<file path="config.mk">
export PLATFORM = ihp-sg13g2
export DESIGN_NAME = pc_trace_buffer
export DESIGN_NICKNAME = d
export VERILOG_FILES = /design/src/rtl/pc_trace_pkg.sv /design/src/rtl/pc_trace_buffer_ram.sv /design/src/rtl/pc_trace_buffer.sv
export SDC_FILE = /design/constraint.sdc
export NUM_CORES = 2
export LEC_CHECK = 0
export BUFFER_PORTS_ARGS = -buffer_cell sg13g2_buf_2
export CORE_MARGIN = 24
export CORE_UTILIZATION = 40
export CTS_CLUSTER_DIAMETER = 80
export DETAILED_ROUTE_END_ITERATION = 8
export PLACE_DENSITY = 0.64
export RECOVER_POWER = 100
export SLEW_MARGIN = 30
export SYNTH_ARGS = -nofsm -noshare
export SYNTH_HDL_FRONTEND = slang
export SYNTH_SLANG_ARGS = --single-unit
</file>
<file path="constraint.sdc">
create_clock -name clk -period 2 [get_ports clk]
set_clock_uncertainty 0.15 [all_clocks]
set_input_delay 0.3 -clock clk [delete_from_list [all_inputs] [get_ports clk]]
set_output_delay 0.3 -clock clk [all_outputs]
set_load 0.1 [all_outputs]
</file>
<file path="src/rtl/pc_trace_pkg.sv">
// pc_trace_pkg: shared types and mode constants for the PC trace recorder.
// trace_entry_t is the default-width entry; the buffer builds its own per-instance copy.
package pc_trace_pkg;

  localparam int PC_W_DEF    = 64;
  localparam int INSTR_W_DEF = 32;

  // FILTER modes
  localparam int FILTER_ANY  = 0;
  localparam int FILTER_COND = 1;

  // WRAP modes
  localparam int WRAP_DROP      = 0;
  localparam int WRAP_OVERWRITE = 1;

  typedef struct packed {
    logic [PC_W_DEF-1:0]    pc;
    logic [INSTR_W_DEF-1:0] instr;
    logic                   kind;
  } trace_entry_t;

endpackage

</file>
<file path="src/rtl/pc_trace_buffer_ram.sv">
// trace_ram: DEPTH x W register array, one write port, one registered read port.
// Ports: i_we/i_waddr/i_wdata write; i_re/i_raddr read; o_rdata holds last read, 0 on reset.
module trace_ram
  import pc_trace_pkg::*;
#(
  parameter int W     = 97,
  parameter int DEPTH = 16,
  parameter int AW    = $clog2(DEPTH)
) (
  input  logic          clk,
  input  logic          reset,
  input  logic          i_we,
  input  logic [AW-1:0] i_waddr,
  input  logic [W-1:0]  i_wdata,
  input  logic          i_re,
  input  logic [AW-1:0] i_raddr,
  output logic [W-1:0]  o_rdata
);

  logic [W-1:0] r_mem [DEPTH];
  logic [W-1:0] r_rdata;

  always_ff @(posedge clk) begin
    if (i_we) r_mem[i_waddr] <= i_wdata;
  end

  // Read sees the pre-edge array, so a same-edge overwrite
  // of the slot being popped still returns the old entry.
  always_ff @(posedge clk) begin
    if (reset)     r_rdata <= '0;
    else if (i_re) r_rdata <= r_mem[i_raddr];
  end

  assign o_rdata = r_rdata;

endmodule

</file>
<file path="src/rtl/pc_trace_buffer.sv">
// pc_trace_buffer: circular trace of {PC, instr, kind} captured on PC-update strobes.
// In: Enable/PCOut/IMemOut/PCWrite/PCWriteCond capture, RdReq pop. Out: Rd*, Count/Empty/Full, OvfCount.
module pc_trace_buffer
  import pc_trace_pkg::*;
#(
  parameter int PC_W    = 64,
  parameter int INSTR_W = 32,
  parameter int DEPTH   = 16,
  parameter int FILTER  = 0,
  parameter int WRAP    = 1,
  parameter int OVF_W   = 16
) (
  input  logic                       clk,
  input  logic                       reset,
  input  logic                       Enable,
  input  logic [PC_W-1:0]            PCOut,
  input  logic [INSTR_W-1:0]         IMemOut,
  input  logic                       PCWrite,
  input  logic                       PCWriteCond,
  input  logic                       RdReq,
  output logic                       RdValid,
  output logic [PC_W-1:0]            RdPC,
  output logic [INSTR_W-1:0]         RdInstr,
  output logic                       RdKind,
  output logic [$clog2(DEPTH+1)-1:0] Count,
  output logic                       Empty,
  output logic                       Full,
  output logic [OVF_W-1:0]           OvfCount
);

  localparam int AW = $clog2(DEPTH);
  localparam int CW = $clog2(DEPTH+1);
  localparam logic [CW-1:0] FULL_CNT = CW'(DEPTH);
  localparam logic [OVF_W-1:0] OVF_MAX = '1;
  localparam bit P_WRAP = (WRAP == WRAP_OVERWRITE);
  localparam bit P_COND = (FILTER == FILTER_COND);

  typedef struct packed {
    logic [PC_W-1:0]    pc;
    logic [INSTR_W-1:0] instr;
    logic               kind;
  } entry_t;

  logic [AW-1:0]    r_wr_ptr;
  logic [AW-1:0]    r_rd_ptr;
  logic [CW-1:0]    r_count;
  logic [OVF_W-1:0] r_ovf;
  logic             r_rd_valid;

  logic   w_trig;
  logic   w_cap;
  logic   w_empty;
  logic   w_full;
  logic   w_pop;
  logic   w_ovf;
  logic   w_we;
  logic   w_rd_adv;
  entry_t w_wdata;
  entry_t w_rdata;

  assign w_trig  = P_COND ? PCWriteCond : (PCWrite | PCWriteCond);
  assign w_cap   = Enable & w_trig;
  assign w_empty = (r_count == '0);
  assign w_full  = (r_count == FULL_CNT);
  // Pop never bypasses a same-cycle write into an empty buffer.
  assign w_pop   = RdReq & ~w_empty;
  // Full with no pop to make room: overwrite or drop.
  assign w_ovf   = w_cap & w_full & ~w_pop;
  assign w_we    = w_cap & (~w_ovf | P_WRAP);
  // Overwriting the oldest slot drags the read pointer along.
  assign w_rd_adv = w_pop | (w_ovf & P_WRAP);

  assign w_wdata = '{pc: PCOut, instr: IMemOut, kind: PCWriteCond};

  always_ff @(posedge clk) begin
    if (reset) begin
      r_wr_ptr   <= '0;
      r_rd_ptr   <= '0;
      r_count    <= '0;
      r_ovf      <= '0;
      r_rd_valid <= 1'b0;
    end else begin
      r_rd_valid <= w_pop;
      if (w_we)     r_wr_ptr <= r_wr_ptr + AW'(1);
      if (w_rd_adv) r_rd_ptr <= r_rd_ptr + AW'(1);
      if (w_we && !w_rd_adv)     r_count <= r_count + CW'(1);
      else if (!w_we && w_pop)   r_count <= r_count - CW'(1);
      if (w_ovf && r_ovf != OVF_MAX) r_ovf <= r_ovf + OVF_W'(1);
    end
  end

  trace_ram #(
    .W     ($bits(entry_t)),
    .DEPTH (DEPTH)
  ) u_ram (
    .clk     (clk),
    .reset   (reset),
    .i_we    (w_we),
    .i_waddr (r_wr_ptr),
    .i_wdata (w_wdata),
    .i_re    (w_pop),
    .i_raddr (r_rd_ptr),
    .o_rdata (w_rdata)
  );

  assign RdValid  = r_rd_valid;
  assign RdPC     = w_rdata.pc;
  assign RdInstr  = w_rdata.instr;
  assign RdKind   = w_rdata.kind;
  assign Count    = r_count;
  assign Empty    = w_empty;
  assign Full     = w_full;
  assign OvfCount = r_ovf;

endmodule

</file>
======== Yosys cells after proc, flatten, opt, wreduce, memory -nomap -nowiden ========
Memories as Yosys holds them, arrays and structs flattened. A register that Yosys moved wholly into a read port is not among the register bits.
Index checks and enable logic that the tools add are counted.
Widths: inputs -> output; s select.
word-level totals
  bits in writable memories ............... 1552
  memories kept ........................... 1
  register bits after elaboration ......... 30
  word-level logic and storage cells ...... 32
operators by class
  bitwise operators ....................... 8
  equality and inequality tests ........... 2
  reductions and logical operators ........ 7
  $add $sub $neg .......................... 5
  muxes and demuxes ....................... 4
memories
  memory       words  bits a word  read ports  clocked after Yosys merged registers in  wr ports  line                       RTL
  u_ram.r_mem  16     97           1           1                                        1         pc_trace_buffer_ram.sv:20  logic [W-1:0] r_mem [DEPTH];
operators by type and width
  kind                   number
  $add 16x1->16 const B  1
  $ne 16x16->1 const B   1
  $mux 5                 2
  $add 4x1->4 const B    2
  $add 5x1->5 const B    1
  $eq 5x5->1 const B     1
  $logic_not 5->1        1
  $sub 5x1->5 const B    1
  $and 1x1->1            4
  $logic_and 1x1->1      3
  $logic_not 1->1        2
  $mux 1                 2
  $not 1->1              2
  $or 1x1->1             2
  $reduce_bool 2->1      1

======== Logic depth before layout (Yosys ltp) ========
  depth after elaboration ................. 9
  gate-level depth with buffers ........... 10
  depth with buffers taken out ............ 4

======== By module ========
A second synthesis with hierarchy kept.
second synthesis, totals
  cell total of the unflattened synthesis .. 6566
  area total of the unflattened synthesis .. 145186.3 um2
modules (own cells, without submodules)
  module           area an instance (um2)  sequential area each (um2)  cells each  instances
  trace_ram        141880.5                80782.5                     6351        1
  pc_trace_buffer  3305.8                  1469.7                      215         1

======== Worst setup path after synthesis ========
OpenSTA, ideal clock, no wires.
  kind .................................... register to output
  from .................................... register r_count[1], in the netlist Count[1]
  to ...................................... output Full
  data arrival time ....................... 1.460 ns
  slack ................................... 0.090 ns
  stages on the path, launching flop included .. 5
  path through ............................ dfrbpq_1 -> buf_8 -> or4_1 -> buf_4 -> nor2_1
between the ends
  longest elaborated chain between the ends .. 1
ends and longest elaborated chain
  item                      line                   RTL
  start: declaration        pc_trace_buffer.sv:46  logic [CW-1:0] r_count;
  start signal: assignment  pc_trace_buffer.sv:86  if (w_we && !w_rd_adv) r_count <= r_count + CW'(1);
  start signal: assignment  pc_trace_buffer.sv:87  else if (!w_we && w_pop) r_count <= r_count - CW'(1);
  $eq 5x5->1                pc_trace_buffer.sv:64  assign w_full = (r_count == FULL_CNT);
  end: declaration          pc_trace_buffer.sv:27  output logic Full,
No other way between the ends.

======== Worst setup path after layout ========
  from .................................... register r_wr_ptr[1]
  to ...................................... memory u_ram.r_mem[4][6]
RTL lines
  item                      line                       RTL
  start: declaration        pc_trace_buffer.sv:44      logic [AW-1:0] r_wr_ptr;
  start signal: assignment  pc_trace_buffer.sv:84      if (w_we) r_wr_ptr <= r_wr_ptr + AW'(1);
  end: declaration          pc_trace_buffer_ram.sv:20
Straight into the memory's write port.

==> metrics.txt <==
Starting Density=40.2%; grt ovf=0; Crit. End Element=register; die area=416000 um2; crit path cell chain=inv_1, nand2_2, nor4_2, buf_8, buf_2, mux2_1; RSZ-0062 raised after global routing=false; Clock Tree Buf Depth=4; Buf/Inv on CP=3; Req. time, crit path=~2200 ps; Slew HR=between 70% and 80%; Worst Slack Setup Final=75.8 ps; multi-input logic area=51800 um2; Final HPWL DP=209 mm; Num CTS Buffers=265; Synth Instances=4983; die width=645 um; Routed WL per cell=37.2 um; Syn-to-layout area delta=20.4%; io pins=223; CP delay by family, top=simple AND/OR/NAND/NOR gates; post-route insts no fill=7576; leakage power figure=~13000 nW; flop-to-flop setup slack=80 ps; Netlist cell types=36; initial drt markers=around 1500; peak supply drop=10.8 mV; Reg2Reg Launch Point=r_wr_ptr[1]$_SDFFE_PP0P_; FF+latch area=82300 um2; failing checks=max-fanout violations; Total Power=95.8 mW; Hold WS=about 110 ps; DRT Pass-1 Iters=5; tap cells=0; status=finished, violations left; Hold Crit Class=input port to register; mean post-synth cell area=28.6 um2; synthesized cell area=about 140000 um2; critical path class=register to register; total vias in the final route=44700; end of the critical path=u_ram.r_mem[4][6]$_DFFE_PP_; final hold viol count=0; Max Cap Violations=0; reg2reg end=u_ram.r_mem[4][6]$_DFFE_PP_; core area=354000 um2; Final Setup Violations=0; Synth Warn #=1; GP Congestion=0.489; gr usage total=8.55%; Clock transition at path regs=around 20 ps; final worst path period need=approximately 1900 ps; vias in the first global route=about 50000; period utilisation layout=96.2%; startpoint types=register; CP Max Fanout=8; pin count of the biggest net entering global routing=17; initial antenna violation count=6; CTS tree=built; CTS H-tree lvls=5; #FFs+latches synth=about 1700; fmax=a little over 500 MHz; max-fanout violation count=2; CTS root buffer=buf_16; Slew @ Worst Pin=704 ps; Crit path depth=6; Via density=5.90; WL Metal4=2.25 mm; clk sinks=between 1500 and 2000; Routed WL=282 mm; IO buf count=222; Placement Setup Slack=-301 ps; P per Cell Area=559 nW/um2; CP startpoint=r_wr_ptr[1]$_SDFFE_PP0P_; Routed Metal3 length=134 mm; Fillers=roughly 19000; Layout Utilization=48.4%; worst-skew pair later-pin latency=460 ps; # rows=157; first-pass GRT wire length=411 mm; share of cells above drive strength 1=9.27%; CP Data Arrival Time=about 2100 ps; crit path max-delay cell type=nor4_2; ANT nets after route=0; Slew Limit Fails=0; CP peak stage delay=around 570 ps; sequential area share after synthesis=57.7%; DP Cell Count=slightly above 7000; # nets final=7654; DR DRC count=0; worst r2r path cells=6; Metal2 wire length=145 mm; Die Span Y=645 um
-- worst min-delay path: cells and delay by family --
kind | cells | cell delay (ps)
buffers and inverters | 2 | 210
multiplexers | 1 | 140
-- cell type report --
class	instances	area share, %
Antenna cell	1	0.00317
Clock buffer	278	7.35
Clock inverter	12	0.0455
Inverter	19	0.0624
Multi-Input combinational cell	2692	30.2
Sequential cell	1679	48.0
Tie cell	1679	7.10
Timing Repair Buffer	1216	7.26
-- synthesized netlist by cell type --
cell type	instances	area [um2]
nand3_1	397	3600
xnor2_1	5	72.6
buf_8	143	3370
inv_1	16	87.1
mux2_1	1762	32000
nor4_2	8	174
o21ai_1	4	36.3
nor2b_1	11	99.8
buf_1	235	1710
or4_1	3	43.5
a21o_1	4	50.8
tiehi	1	7.26
nor2_2	7	76.2
a22oi_1	2	21.7
buf_4	95	1380
buf_2	101	916
nand2_1	8	58.1
nand3b_1	1	12.7
nor4_1	9	98.0
nor3_2	9	147
buf_16	18	816
a21oi_1	9	81.6
and4_1	1	14.5
nor2_1	33	240
nor3_1	5	45.4
nand2b_1	2	18.1
nand2_2	1	10.9
or3_1	4	50.8
and2_1	4	36.3
mux4_1	388	14800
dfrbpq_1	1679	82300
and3_1	3	38.1
a221oi_1	3	43.5
inv_2	3	21.8
or2_1	4	36.3
nand4_1	5	54.4
-- stage by stage --
step                instance area [um2]  setup TNS [ps]
CTS                              175000               0
global placement                 160000          -26990
detailed placement               160000          -37210
finish                           172000               0
global route                     172000               0
floorplan                        155000               0
-- how the worst min path moves through the flow --
stage                                        startpoint                       endpoint  slack, ps  cells after the start
after floorplan           u_ram.r_mem[10][70]$_DFFE_PP_  u_ram.r_mem[10][70]$_DFFE_PP_        150                      1
after detailed placement   u_ram.r_mem[5][79]$_DFFE_PP_   u_ram.r_mem[5][79]$_DFFE_PP_        160                      1
final                                          PCOut[6]  u_ram.r_mem[14][39]$_DFFE_PP_        110                      3
after global placement     u_ram.r_mem[4][12]$_DFFE_PP_   u_ram.r_mem[4][12]$_DFFE_PP_        160                      1
after CTS                                      PCOut[6]   u_ram.r_mem[5][39]$_DFFE_PP_         20                      3
after global routing                           PCOut[6]  u_ram.r_mem[14][39]$_DFFE_PP_         30                      3
-- kinds of logic after synthesis --
logic type	Yosys count	share of synthesized area, %
AOI/OAI and AO/OA	22	0.164
xor gates and xnor gates	5	0.0509
buffers and inverters	611	5.82
DFF	1679	57.7
muxes	2150	32.8
other	1	0.00509
and+or+nand+nor	515	3.41
-- cell usage in the layout (no fill, tap or decap), types with 5 or more instances in the layout --
master,n
nor2b_1,11
dlygate4sd3_1,97
nor4_2,5
nand4_1,5
inv_1,24
inv_2,6
nand3_1,397
nor4_1,12
nor2_1,36
buf_8,76
mux4_1,388
mux2_1,1762
nand2_1,7
buf_4,55
dfrbpq_1,1679
a21oi_1,9
buf_2,254
nor3_1,10
buf_1,717
tiehi,1679
buf_16,295
xnor2_1,5
-- layer usage --
metal | GRT usage, % | vias to the layer above | share of wire (%)
Metal5 | 0 | - | 0.0099
Metal4 | 0.0295 | 4 | 0.80
Metal3 | 15.0 | 316 | 48
Metal2 | 19.5 | 20800 | 52
Metal1 | - | 23600 | -
-- power by group --
part	internal, mW	total (mW)	switching, mW
logic	6.38	12.3	5.89
registers	51.2	52.9	1.75
clock network	20.2	30.6	10.4
-- sequential cells by signal, indices dropped and copies added (netlist names) --
signal	cells
OvfCount	16
RdValid	1
Count	5
r_wr_ptr	4
u_ram.r_mem	1552
u_ram.o_rdata	97
r_rd_ptr	4
-- timing repair --
action,CTS,global route
hold buffers,97,0
pin swaps,0,2
hold endpoints to repair,954,0
setup endpoints to repair,1,17
resized for setup,4,0
setup buffers,0,7
Power figures use the tool's default switching activity.
